### config.mk
export PLATFORM = asap7
export DESIGN_NAME = pulse_train_ctrl
export DESIGN_NICKNAME = d
export VERILOG_FILES = /design/src/rtl/pulse_pkg.sv /design/src/rtl/pulse_train_ctrl.sv
export SDC_FILE = /design/constraint.sdc
export NUM_CORES = 1
export LEC_CHECK = 0
export BUFFER_PORTS_ARGS = -buffer_cell BUFx2_ASAP7_75t_R
export CAP_MARGIN = 5
export CORE_ASPECT_RATIO = 1.4
export CORE_MARGIN = 1
export CORE_UTILIZATION = 60
export CORNER = TC
export DETAILED_ROUTE_END_ITERATION = 8
export GPL_TIMING_DRIVEN = 1
export PLACE_DENSITY = 0.8
export SLEW_MARGIN = 25
export SYNTH_ARGS = -nofsm -noshare
export SYNTH_HDL_FRONTEND = slang
export SYNTH_SLANG_ARGS = --single-unit
export TNS_END_PERCENT = 30
### constraint.sdc
# times in ps, capacitances in fF
create_clock -name clk -period 510 [get_ports clk]
set_input_delay 76.5 -clock clk [delete_from_list [all_inputs] [get_ports clk]]
set_output_delay 76.5 -clock clk [all_outputs]
set_load 1 [all_outputs]
### src/rtl/pulse_pkg.sv
// -----------------------------------------------------------------------------
// pulse_pkg
//   Shared definitions for the pulse-train scheduler: state encoding and the
//   default widths of the period/width (PW) and pulse-count (CW) fields.
// -----------------------------------------------------------------------------
package pulse_pkg;

  localparam int PW_DEF = 16;
  localparam int CW_DEF = 8;

  localparam logic [1:0] ST_IDLE = 2'd0;
  localparam logic [1:0] ST_HIGH = 2'd1;
  localparam logic [1:0] ST_LOW  = 2'd2;
  localparam logic [1:0] ST_FIN  = 2'd3;

  typedef enum logic [1:0] {
    IDLE = ST_IDLE,
    HIGH = ST_HIGH,
    LOW  = ST_LOW,
    FIN  = ST_FIN
  } state_t;

endpackage

### src/rtl/pulse_train_ctrl.sv
// -----------------------------------------------------------------------------
// pulse_train_ctrl
//   Programmable pulse-train scheduler. On an accepted start it drives pulse
//   high for cfg_width cycles and low for cfg_period-cfg_width cycles, repeated
//   cfg_count times, then strobes done for one cycle.
//
// Ports
//   clk         in  1   rising-edge clock
//   rst         in  1   asynchronous active-high reset
//   start       in  1   request a train (accepted only in IDLE)
//   stop        in  1   abort; overrides everything except reset
//   cfg_period  in  PW  cycles per pulse period (sampled on accept)
//   cfg_width   in  PW  pulse high cycles (sampled on accept)
//   cfg_count   in  CW  number of pulses (sampled on accept)
//   pulse       out 1   registered pulse output
//   busy        out 1   high during HIGH and LOW phases
//   done        out 1   one-cycle strobe after the final period
//   err         out 1   one-cycle strobe when start is rejected for bad config
// -----------------------------------------------------------------------------
module pulse_train_ctrl
  import pulse_pkg::*;
#(
  parameter int PW = PW_DEF,
  parameter int CW = CW_DEF
) (
  input  logic          clk,
  input  logic          rst,
  input  logic          start,
  input  logic          stop,
  input  logic [PW-1:0] cfg_period,
  input  logic [PW-1:0] cfg_width,
  input  logic [CW-1:0] cfg_count,
  output logic          pulse,
  output logic          busy,
  output logic          done,
  output logic          err
);

  localparam logic [PW-1:0] ONE_P = PW'(1);
  localparam logic [CW-1:0] ONE_C = CW'(1);

  state_t        state;
  logic [PW-1:0] period_q;
  logic [PW-1:0] width_q;
  // Cycles left in the current phase after this one; 0 means last cycle.
  logic [PW-1:0] ph_cnt;
  // Pulses still to complete, including the one in progress.
  logic [CW-1:0] pulse_cnt;

  function automatic logic cfg_valid(input logic [PW-1:0] period,
                                     input logic [PW-1:0] width,
                                     input logic [CW-1:0] count);
    return (width != '0) && (width < period) && (count != '0);
  endfunction

  // Outputs are assigned alongside the state transition, so each output flop
  // reflects the state being entered and no input reaches an output
  // combinationally.
  always_ff @(posedge clk or posedge rst) begin
    if (rst) begin
      // NOTE: every register, counters and config included, is reset so an
      // aborted train leaves no stale config behind.
      state     <= IDLE;
      period_q  <= '0;
      width_q   <= '0;
      ph_cnt    <= '0;
      pulse_cnt <= '0;
      pulse     <= 1'b0;
      busy      <= 1'b0;
      done      <= 1'b0;
      err       <= 1'b0;
    end else begin
      // NOTE: non-blocking assignments throughout, so every branch reads the
      // pre-edge values of state and counters.
      err <= 1'b0;
      if (stop) begin
        state <= IDLE;
        pulse <= 1'b0;
        busy  <= 1'b0;
        done  <= 1'b0;
      end else begin
        case (state)
          IDLE: begin
            if (start) begin
              if (cfg_valid(cfg_period, cfg_width, cfg_count)) begin
                period_q  <= cfg_period;
                width_q   <= cfg_width;
                ph_cnt    <= cfg_width - ONE_P;
                pulse_cnt <= cfg_count;
                state     <= HIGH;
                pulse     <= 1'b1;
                busy      <= 1'b1;
              end else begin
                err <= 1'b1;
              end
            end
          end

          HIGH: begin
            if (ph_cnt == '0) begin
              state  <= LOW;
              pulse  <= 1'b0;
              ph_cnt <= period_q - width_q - ONE_P;
            end else begin
              ph_cnt <= ph_cnt - ONE_P;
            end
          end

          LOW: begin
            if (ph_cnt == '0) begin
              pulse_cnt <= pulse_cnt - ONE_C;
              if (pulse_cnt != ONE_C) begin
                state  <= HIGH;
                pulse  <= 1'b1;
                ph_cnt <= width_q - ONE_P;
              end else begin
                state <= FIN;
                busy  <= 1'b0;
                done  <= 1'b1;
              end
            end else begin
              ph_cnt <= ph_cnt - ONE_P;
            end
          end

          FIN: begin
            // A start here is deliberately ignored; it is accepted next cycle.
            state <= IDLE;
            done  <= 1'b0;
          end

          default: begin
            state <= IDLE;
            pulse <= 1'b0;
            busy  <= 1'b0;
            done  <= 1'b0;
          end
        endcase
      end
    end
  end

`ifndef SYNTHESIS
  // Human-readable state name for waveform and debug use.
  function automatic string state_name(input state_t s);
    return s.name();
  endfunction
`endif

endmodule

; ---- After elaboration in Yosys (flattened, before gate mapping)
; Cells that the tools add are included.
[word_totals]
regBits = 62
word_cells = 85
[op_classes]
addsub = 6
n_lt_le_gt_ge = 1
eq_ne = 14
mux = 36
bitwise = 1
reduce_logical = 18
[op_table]
columns = cell, n
row1 = 2-to-1 mux 16 bit, 5
row2 = subtractor 16 x 1 -> 16 bit (second input constant), 4
row3 = case mux 16 bit (3 select lines), 1
row4 = 2-to-1 mux 8 bit, 3
row5 = != test 3 bit (second input constant), 7
row6 = logical NOT 16 bit, 1
row7 = less-than comparator 16 bit, 1
row8 = 2-to-1 mux 1 bit, 16
row9 = case mux 8 bit (2 select lines), 1
row10 = nonzero test 16 bit, 1
row11 = subtractor 16 bit, 1
row12 = AND reduction 5 bit, 3
row13 = 2-to-1 mux 2 bit, 6
row14 = nonzero test 3 bit, 3
row15 = != test 8 x 1 -> 1 bit (second input constant), 1
row16 = case mux 2 bit (4 select lines), 1
row17 = AND reduction 4 bit, 2
row18 = nonzero test 8 bit, 1
row19 = subtractor 8 x 1 -> 8 bit (second input constant), 1
row20 = != test 2 bit (second input constant), 3
row21 = AND reduction 6 bit, 1
row22 = == test 2 bit (second input constant), 2
row23 = case mux 1 bit (2 select lines), 2
row24 = nonzero test 4 bit, 1
row25 = other kinds (7), 8

; ---- Logic depth before layout (Yosys ltp)
; Gate-level depths: netlist (run 1).
[logic_depth]
word_depth = 7
ltp_mapped = 12
depth_no_buf = 11

; ---- Worst setup path after synthesis (run 1)
; Ideal clock, no wire load.
[synth_path]
path_kind = input to register
startpoint = in cfg_width[4]
endpoint = reg pulse_cnt[3]
setup_time_ps = 20.4
t_arrival_ps = 428.4
required_ps = 489.6
path_slack_ps = 61.1
path_stages = 11
n_path_buf = 3
path_cell_list = OR5x1 -> OR5x1 -> BUFx3 -> OR4x1 -> OA211x2 -> AND3x1 -> OA21x2 -> BUFx3 -> BUFx3 -> OAI21x1 -> AO22x1
[synth_via]
elab_chain_len = 5
word_cells_on_any_way = 6
classes_between = 1 x order compare / 1 x eq/ne / 4 x reduce/logical
[synth_rtl]
columns = element, line
row1 = "start, declared", pulse_train_ctrl.sv:31  ; input logic [PW-1:0] cfg_width,
row2 = less-than comparator 16 bit or nonzero test 16 bit (tied branches), pulse_train_ctrl.sv:53  ; return (width != '0) && (width < period) && (count != '0);
row3 = logical AND 1 bit * (2 in series), pulse_train_ctrl.sv:53
row4 = != test 2 bit (no line) *, -
row5 = AND reduction 5 bit (no line) *, -
row6 = "end signal, assigned", pulse_train_ctrl.sv:89  ; pulse_cnt <= cfg_count;
row7 = "end signal, assigned", pulse_train_ctrl.sv:111  ; pulse_cnt <= pulse_cnt - ONE_C;
row8 = "end, declared", pulse_train_ctrl.sv:48  ; logic [CW-1:0] pulse_cnt;
; Mark *: on every way between the ends. The rest lies on a longest branch, timed or not.
; A chain may end at the register's enable or synchronous reset.

; ---- Final worst setup path (run 1)
[layout_path]
startpoint = reg ph_cnt[1]
endpoint = reg ph_cnt[11]
[layout_via]
elab_chain_len = 3
word_cells_on_any_way = 7
classes_between = 1 x add/sub / 1 x eq/ne / 3 x mux / 2 x reduce/logical
[layout_rtl]
columns = element, line
row1 = "start, declared", pulse_train_ctrl.sv:46  ; logic [PW-1:0] ph_cnt;
row2 = "start signal, assigned", pulse_train_ctrl.sv:88  ; ph_cnt <= cfg_width - ONE_P;
row3 = "start signal, assigned", pulse_train_ctrl.sv:103  ; ph_cnt <= period_q - width_q - ONE_P;
row4 = "start signal, assigned", pulse_train_ctrl.sv:105  ; ph_cnt <= ph_cnt - ONE_P;
row5 = subtractor 16 x 1 -> 16 bit or logical NOT 16 bit (tied branches), -
row6 = 2-to-1 mux 16 bit (tied with other cells), pulse_train_ctrl.sv:110  ; if (ph_cnt == '0) begin
row7 = case mux 16 bit (3 select lines) or AND reduction 5 bit (tied branches), -
; Parallel ways exist; a longest one is shown, timed or not.

==> results of run 1 <==
## sequential cells by signal, summed over array words and instances, names as in the netlist
signal     flops
busy           1
period_q      16
state          2
pulse_cnt      8
done           1
pulse          1
width_q       16
err            1
ph_cnt        16
## power by group through the flow
| stage | Clock, uW | Sequential (uW) | Combinational [uW] |
|---|---|---|---|
| global placement | 0 | 253 | 386 |
| floorplan | 0 | 235 | 369 |
| global route | 130 | 256 | 411 |
| CTS | 126 | 251 | 394 |
| finish | 126 | 252 | 396 |
| detailed placement | 0 | 254 | 392 |
## logic make-up (layout without fill, tap and decap cells)
group           Yosys count  count (layout)
compound gates          240             240
xor+xnor                 60              60
fa+ha+maj                12              12
buf+inv                 101             135
flops                    62              62
other cells               1              62
simple gates            161             161
## synth_stat cells (10+ instances only)
cell type / number / area (um^2)
INVx1: 62 / 2.71
AND3x1: 21 / 1.84
OA21x2: 56 / 5.72
MAJx2: 11 / 1.44
BUFx2: 32 / 2.33
OAI21x1: 10 / 1.17
NAND2x1: 49 / 4.29
NOR2x1: 13 / 1.14
AO21x1: 82 / 7.17
AOI21x1: 21 / 2.45
OA211x2: 16 / 1.87
AND4x1: 15 / 1.53
AO22x1: 14 / 1.84
XNOR2x2: 55 / 8.82
AO32x1: 10 / 1.17
AND2x2: 30 / 2.62
DFFASRHQNx1: 62 / 23.5
## per-stage QoR
| step | area, um^2 | worst slack, ps | cells |
|---|---|---|---|
| CTS | 91.2 | 64.2 | 832 |
| global placement | 89.2 | 42.5 | 816 |
| finish | 91.2 | 58.2 | 832 |
| global route | 91.2 | 49.5 | 832 |
| floorplan | 84.8 | 61.1 | 698 |
| detailed placement | 89.2 | 38.9 | 816 |
## final cells by class
type,count,area (um^2)
sequential,62,23.5
tie,62,2.71
clock inverter,1,0.0729
clock buffer,15,1.95
fill,725,41.5
timing repair buffer,57,4.36
multi-input combinational,473,53.0
tap,100,2.92
inverter,62,2.73
## per-layer routing
layer / up-vias / GRT usage [%]
M1: 2378 / -
M2: 3626 / 24.7
M3: 450 / 27.1
M4: 52 / 2.31
M5: 0 / 3.51
M6: 0 / 0
M7: - / 0
## how the worst min path moves through the flow
| stage | from | to | slack, ps | cells past startpoint |
|---|---|---|---|---|
| after floorplan | ph_cnt[5] | ph_cnt[5] | 63 | 1 |
| after global placement | done | done | 68 | 3 |
| after detailed placement | ph_cnt[5] | ph_cnt[5] | 68 | 1 |
| after CTS | stop | state[1] | 27 | 2 |
| after global routing | stop | pulse | 26 | 2 |
| final | stop | state[1] | 29 | 2 |
==> flow_summary.json, run 1 <==
{
  "crit_chain": "AND4x1 > AND3x1 > AND2x2 > AOI21x1 > NAND3x1 > OA31x2 > BUFx6f > AO21x1 > AO21x1",
  "endpoint_kind": "flip-flop",
  "netlist_instances": 637,
  "drt_first_pass_iters": 4,
  "ctsHoldBuffers": 0,
  "drt_wl_total_um": 1810,
  "p_sw_share_pct": 37.9,
  "start_kind": "flip-flop",
  "placementRows": 50,
  "min_period_ps": 452,
  "timing.fmax_mhz": 2210,
  "synth.distinct_cells": 40,
  "dr_total_vias": 6506,
  "clock_latency_ps": 63,
  "area_growth_pct": 11.0,
  "crit_type": "flip-flop to flip-flop",
  "top_layer": "M5",
  "clockBufferDepth": 2,
  "holdWs_ps": 28.9,
  "synth_xor_area_share_pct": 11.7,
  "route.m3.wl_um": 1000,
  "cp-startpoint": "ph_cnt[1]",
  "cp.required_ps": 556,
  "p_clk_share_pct": 16.2,
  "drc_errors": 0,
  "gp_congestion": 0.606,
  "cts_tree": "built",
  "slew_violations": 0,
  "viasPerCell": 7.82,
  "async_flop_share_pct": 100,
  "synthSimpleGateAreaFrac_pct": 18.3,
  "outcome": "completed",
  "maxCapViolCount": 0,
  "synthAdderAreaFrac_pct": 2.01,
  "start_util_pct": 61.9,
  "cts_sinks": 62,
  "clock_skew_ps": 4.36,
  "wire_per_inst_um": 2.18,
  "combPwrFrac_pct": 51.2,
  "r2r.worst_path.cells": 9,
  "power.internal_uw": 480,
  "clk_pin_slew_ps": 22,
  "crit_buf_inv": 1,
  "worst_pin_slew_ps": 123,
  "cts_resized": 0,
  "final_common_cell": "AO21x1",
  "core-area_um2": 133,
  "hold_class": "input port to flip-flop",
  "io_pins": 48,
  "drt_iter0_drc": 154,
  "synth_area_per_cell_um2": 0.129,
  "num_antenna_cells": 0,
  "grt_pass1_wl_um": 2860,
  "grt_use_total_pct": 11.9,
  "crit_path_frequent_cell": "AO21x1",
  "irDropWorstVdd_mv": 2.39,
  "synth_area_um2": 82.2,
  "netSwitchingPower_uw": 294,
  "finalHoldViolCount": 0,
  "cp_max_fo": 14,
  "r2r_setup_slack_ps": 58,
  "io_buffer_count": 47,
  "first_global_vias": 5978,
  "mostFrequentLayoutCells": "82 x AO21x1, 62 x DFFASRHQNx1, 62 x TIEHIx1",
  "setup_viol": 0,
  "finalPower_uw": 774,
  "crit_path_end": "ph_cnt[11]",
  "routedLengthm2_um": 564,
  "postCtsSetupRepairBufs": 0,
  "cts_root_buffer": "BUFx4",
  "fp.dieW_um": 11.9,
  "slowest_delay_ps": 78,
  "hpwl_um": 1390,
  "leakagePower_uw": 0.0625,
  "yosysSeqAreaShare_pct": 28.6,
  "synth-warning-count": 1,
  "cts-htree-levels": 3,
  "crit_arrival_ps": 497,
  "rsz0062_at_grt": "false",
  "nets": 772,
  "reg2reg_to": "ph_cnt[11]",
  "crit_family": "simple AND/OR/NAND/NOR gates",
  "path_depth": 9,
  "ant_nets": 0,
  "tns_ps": 0,
  "grt_max_degree": 39,
  "drive_gt1_share_pct": 35.8,
  "synth_comb_area_leader": "compound AO/OA/AOI/OAI gates",
  "r2r_start": "ph_cnt[1]",
  "p_per_area_nw_per_um2": 8480,
  "cp_slowest_cell": "DFFASRHQNx1",
  "finalCritPeriodShare_pct": 88.6,
  "relSlewSlack_pct": 61.5,
  "m4_length_um": 188,
  "synth_seq_cells": 62,
  "die_area_um2": 188,
  "synth_compound_area_share_pct": 32.4,
  "grt-ovfl-total": 0,
  "die_h_um": 15.8,
  "utilization_pct": 68.7,
  "cts_made_buffers": 9,
  "p_seq_share_pct": 32.5,
  "synthFlopType": "DFFASRHQNx1"
}
Note: power is estimated with default switching activity, not from simulation.
==> inputs of run 2 (changes only) <==
--- a/config.mk
+++ b/config.mk
@@ -13,7 +13,7 @@
 export CORNER = TC
 export DETAILED_ROUTE_END_ITERATION = 8
 export GPL_TIMING_DRIVEN = 1
-export PLACE_DENSITY = 0.8
+export PLACE_DENSITY = 0.88
 export SLEW_MARGIN = 25
 export SYNTH_ARGS = -nofsm -noshare
 export SYNTH_HDL_FRONTEND = slang
==> flow_summary.json, run 2 (synthesized netlist as in run 1, its figures left out) <==
{
  "r2r.worst_path.cells": 9,
  "clk_pin_slew_ps": 21,
  "setup_viol": 0,
  "outcome": "completed",
  "grt_max_degree": 63,
  "drt_first_pass_iters": 4,
  "io_buffer_count": 47,
  "relSlewSlack_pct": 32.7,
  "grt-ovfl-total": 0,
  "finalHoldViolCount": 0,
  "slowest_delay_ps": 78,
  "worst_pin_slew_ps": 215,
  "placementRows": 50,
  "io_pins": 48,
  "num_antenna_cells": 0,
  "cts_root_buffer": "BUFx4",
  "maxCapViolCount": 0,
  "drt_wl_total_um": 1790,
  "gp_congestion": 0.615,
  "cp_max_fo": 8,
  "dr_total_vias": 6476,
  "cts_tree": "built",
  "fp.dieW_um": 11.9,
  "rsz0062_at_grt": "false",
  "clockBufferDepth": 2,
  "cts-htree-levels": 3,
  "leakagePower_uw": 0.0625,
  "hpwl_um": 1360,
  "postCtsSetupRepairBufs": 0,
  "area_growth_pct": 11.0,
  "hold_class": "input port to flip-flop",
  "start_kind": "flip-flop",
  "cp_slowest_cell": "DFFASRHQNx1",
  "ctsHoldBuffers": 0,
  "nets": 771,
  "cts_made_buffers": 9,
  "wire_per_inst_um": 2.15,
  "cts_sinks": 62,
  "mostFrequentLayoutCells": "82 x AO21x1, 62 x DFFASRHQNx1, 62 x TIEHIx1",
  "final_common_cell": "AO21x1",
  "crit_path_frequent_cell": "AND4x1",
  "crit_arrival_ps": 501,
  "crit_type": "flip-flop to flip-flop",
  "start_util_pct": 61.9,
  "drive_gt1_share_pct": 35.7,
  "p_per_area_nw_per_um2": 8500,
  "core-area_um2": 133,
  "clock_latency_ps": 64,
  "die_h_um": 15.8,
  "viasPerCell": 7.79,
  "cts_resized": 0,
  "timing.fmax_mhz": 2200,
  "drc_errors": 0,
  "clock_skew_ps": 4.61,
  "holdWs_ps": 28.4,
  "finalCritPeriodShare_pct": 89.2,
  "grt_pass1_wl_um": 2810,
  "hold_depth": 2,
  "die_area_um2": 188,
  "slew_violations": 0,
  "largestRegisters": "period_q x16, ph_cnt x16, width_q x16",
  "min_period_ps": 455,
  "cp.required_ps": 555,
  "irDropWorstVdd_mv": 2.60,
  "first_global_vias": 6025,
  "grt_use_total_pct": 11.7,
  "drt_iter0_drc": 206,
  "endpoint_kind": "flip-flop",
  "crit_chain": "AND4x1 > AND4x1 > AND4x1 > AND5x1 > AND3x1 > BUFx3 > OA211x2 > AO221x1 > AO21x1",
  "ant_nets": 0,
  "tns_ps": 0
}
run 2: cell types whose count changed in the layout (fill, tap and decap cells not counted), sizes merged:
cell,before,now
BUF,72,71
run 2: critical path: cells and delay by family (launching register included):
| family | cells | cell delay (ps) |
|---|---|---|
| flip-flops | 1 | 78 |
| buffers and inverters | 1 | 39 |
| AO/OA/AOI/OAI | 3 | 67 |
| AND/OR/NAND/NOR | 5 | 249 |
run 2: cell type report:
type / count / area (um^2)
multi-input combinational: 473 / 53.0
tap: 100 / 2.92
timing repair buffer: 56 / 4.27
sequential: 62 / 23.5
tie: 62 / 2.71
clock inverter: 1 / 0.0875
clock buffer: 15 / 2.00
fill: 653 / 41.5
inverter: 62 / 2.74
run 2: routing by layer:
layer  wire length, um  share of wire (%)  global-route usage [%]  vias up
M1                   -                  -                       -     2376
M2                 538                 30                    23.6     3560
M3                 977                 55                    26.5      481
M4                 208                 12                    2.65       59
M5                  63                3.5                    3.62        0
M6                   0                  0                       0        0
M7                   0                  0                       0        -
run 2: final timing paths:
path,end,slack [ps],start
worst max-delay path,ph_cnt[6],55,ph_cnt[1]
worst min-delay path,state[1],28,stop
worst max register to register,ph_cnt[6],55,ph_cnt[1]
worst min register to register,done,69,done
max in group asynchronous,period_q[14],406,rst
min in group asynchronous,width_q[0],50,rst
run 2: metrics by stage:
step | worst slack [ps] | cells | area, um^2 | power (uW) | util [%]
after CTS | 62.7 | 831 | 91.2 | 770 | 68.7
after detailed placement | 35.3 | 815 | 89.1 | 646 | 67.2
final | 54.9 | 831 | 91.2 | 775 | 68.7
after global placement | 41.6 | 815 | 89.1 | 638 | 67.1
after floorplan | 61.1 | 698 | 84.8 | 604 | -
after global routing | 51.8 | 831 | 91.2 | 796 | 68.7
run 2: report_power, final:
group          switching [uW]  internal, uW
clock                    52.4          73.1
combinational             175           222
sequential               65.8           187
total                     293           481
==> inputs of run 3 (changes only) <==
--- a/config.mk
+++ b/config.mk
@@ -5,7 +5,7 @@
 export SDC_FILE = /design/constraint.sdc
 export NUM_CORES = 1
 export LEC_CHECK = 0
-export BUFFER_PORTS_ARGS = -buffer_cell BUFx2_ASAP7_75t_R
+export BUFFER_PORTS_ARGS = -buffer_cell BUFx4_ASAP7_75t_R
 export CAP_MARGIN = 5
 export CORE_ASPECT_RATIO = 1.4
 export CORE_MARGIN = 1
@@ -13,6 +13,7 @@
 export CORNER = TC
 export DETAILED_ROUTE_END_ITERATION = 8
 export GPL_TIMING_DRIVEN = 1
+export MAX_ROUTING_LAYER = M5
 export PLACE_DENSITY = 0.88
 export SLEW_MARGIN = 25
 export SYNTH_ARGS = -nofsm -noshare
==> flow_summary.json, run 3 (synthesized netlist as in run 1, its figures left out) <==
{
  "area_growth_pct": 12.2,
  "holdWs_ps": 31.2,
  "placementRows": 50,
  "largestRegisters": "period_q x16, ph_cnt x16, width_q x16",
  "clk_pin_slew_ps": 22,
  "start_kind": "flip-flop",
  "grt_pass1_wl_um": 2840,
  "die_area_um2": 188,
  "irDropWorstVdd_mv": 3.04,
  "first_global_vias": 5998,
  "min_period_ps": 448,
  "worst_slack_ps": 61.8,
  "maxCapViolCount": 0,
  "ctsHoldBuffers": 0,
  "wire_per_inst_um": 2.10,
  "cts-htree-levels": 3,
  "drc_errors": 0,
  "slowest_delay_ps": 78,
  "drt_first_pass_iters": 4,
  "slew_violations": 0,
  "grt-ovfl-total": 0,
  "relSlewSlack_pct": 35.5,
  "hpwl_um": 1340,
  "clockBufferDepth": 2,
  "cts_resized": 0,
  "nets": 770,
  "grt_use_total_pct": 15.2,
  "dr_total_vias": 6381,
  "drive_gt1_share_pct": 35.6,
  "post-place-ws_ps": 28.2,
  "crit_path_frequent_cell": "OA31x2",
  "fp.dieW_um": 11.9,
  "start_util_pct": 61.9,
  "setup_viol": 0,
  "gp_congestion": 0.654,
  "grt_max_degree": 63,
  "m2_usage_pct": 25.2,
  "die_h_um": 15.8,
  "tns_ps": 0,
  "finalCritPeriodShare_pct": 87.9,
  "final_common_cell": "AO21x1",
  "cp.required_ps": 554,
  "crit_arrival_ps": 493,
  "viasPerCell": 7.69,
  "endpoint_kind": "flip-flop",
  "cts_tree": "built",
  "worst_pin_slew_ps": 206,
  "cts_root_buffer": "BUFx4",
  "drt_wl_total_um": 1740,
  "post-route-cell-area_um2": 92.2,
  "outcome": "completed",
  "mostFrequentLayoutCells": "82 x AO21x1, 62 x DFFASRHQNx1, 62 x TIEHIx1",
  "top_usage_layer": "M3",
  "gr-usage-m3_pct": 26.0,
  "io_buffer_count": 47,
  "leakagePower_uw": 0.0644,
  "place_area_um2": 90.4,
  "rsz0062_at_grt": "false",
  "clock_skew_ps": 4.29,
  "cts_made_buffers": 9,
  "p_per_area_nw_per_um2": 8290,
  "core-area_um2": 133,
  "grt_use_m4_pct": 1.94,
  "cts_sinks": 62,
  "hold_class": "input port to flip-flop",
  "crit_chain": "AND4x1 > AND3x1 > AND2x2 > AOI21x1 > NAND3x1 > OA31x2 > BUFx3 > OA31x2",
  "cp_max_fo": 13,
  "timing.fmax_mhz": 2230,
  "ant_nets": 0,
  "crit_type": "flip-flop to flip-flop",
  "drt_iter0_drc": 116,
  "cp_slowest_cell": "DFFASRHQNx1",
  "finalHoldViolCount": 0,
  "num_antenna_cells": 0,
  "io_pins": 48,
  "postCtsSetupRepairBufs": 0,
  "clock_latency_ps": 63
}
run 3: cell count changes in the layout (fill, tap and decap cells not counted), sizes merged:
cell / change
BUF: -2
INV: +1
run 3: final timing paths:
kind | start | endpoint | slack [ps] | cells after the start
hold reg to reg | pulse | pulse | 68 | 3
min in group asynchronous | rst | width_q[3] | 57 | 2
max in group asynchronous | rst | width_q[13] | 400 | 2
setup reg to reg | ph_cnt[1] | ph_cnt[10] | 62 | 8
setup / recovery | ph_cnt[1] | ph_cnt[10] | 62 | 8
hold / removal | stop | pulse | 31 | 2
run 3: cell type report:
type,instances,area [um^2]
multi-input combinational,473,53.0
fill,683,40.5
sequential,62,23.5
timing repair buffer,55,5.55
tap,100,2.92
inverter,62,2.74
tie,62,2.71
clock buffer,14,1.65
clock inverter,2,0.146
run 3: worst max-delay path, delay by kind of cell (launching register included):
| family | cells | cell delay (ps) |
|---|---|---|
| and+or+nand+nor | 4 | 186 |
| DFF | 1 | 78 |
| AOI/OAI and AO/OA | 3 | 120 |
| buffers and inverters | 1 | 40 |
run 3: through the flow:
step / util [%] / power [uW] / cells
detailed placement: 68.1 / 649 / 814
floorplan: - / 604 / 698
global route: 69.5 / 787 / 830
global placement: 68.1 / 641 / 814
CTS: 69.5 / 760 / 830
finish: 69.5 / 764 / 830
run 3: metal layers:
layer | wire [um] | part of all wire [%]
M2 | 562 | 32
M3 | 946 | 54
M4 | 173 | 9.9
M5 | 60 | 3.4
M6 | 0 | 0
M7 | 0 | 0
run 3: report_power, final:
part           leakage (uW)  switching (uW)  internal, uW
registers            0.0112            66.1           187
clock network       0.00222            54.0          59.8
logic                0.0509             172           225
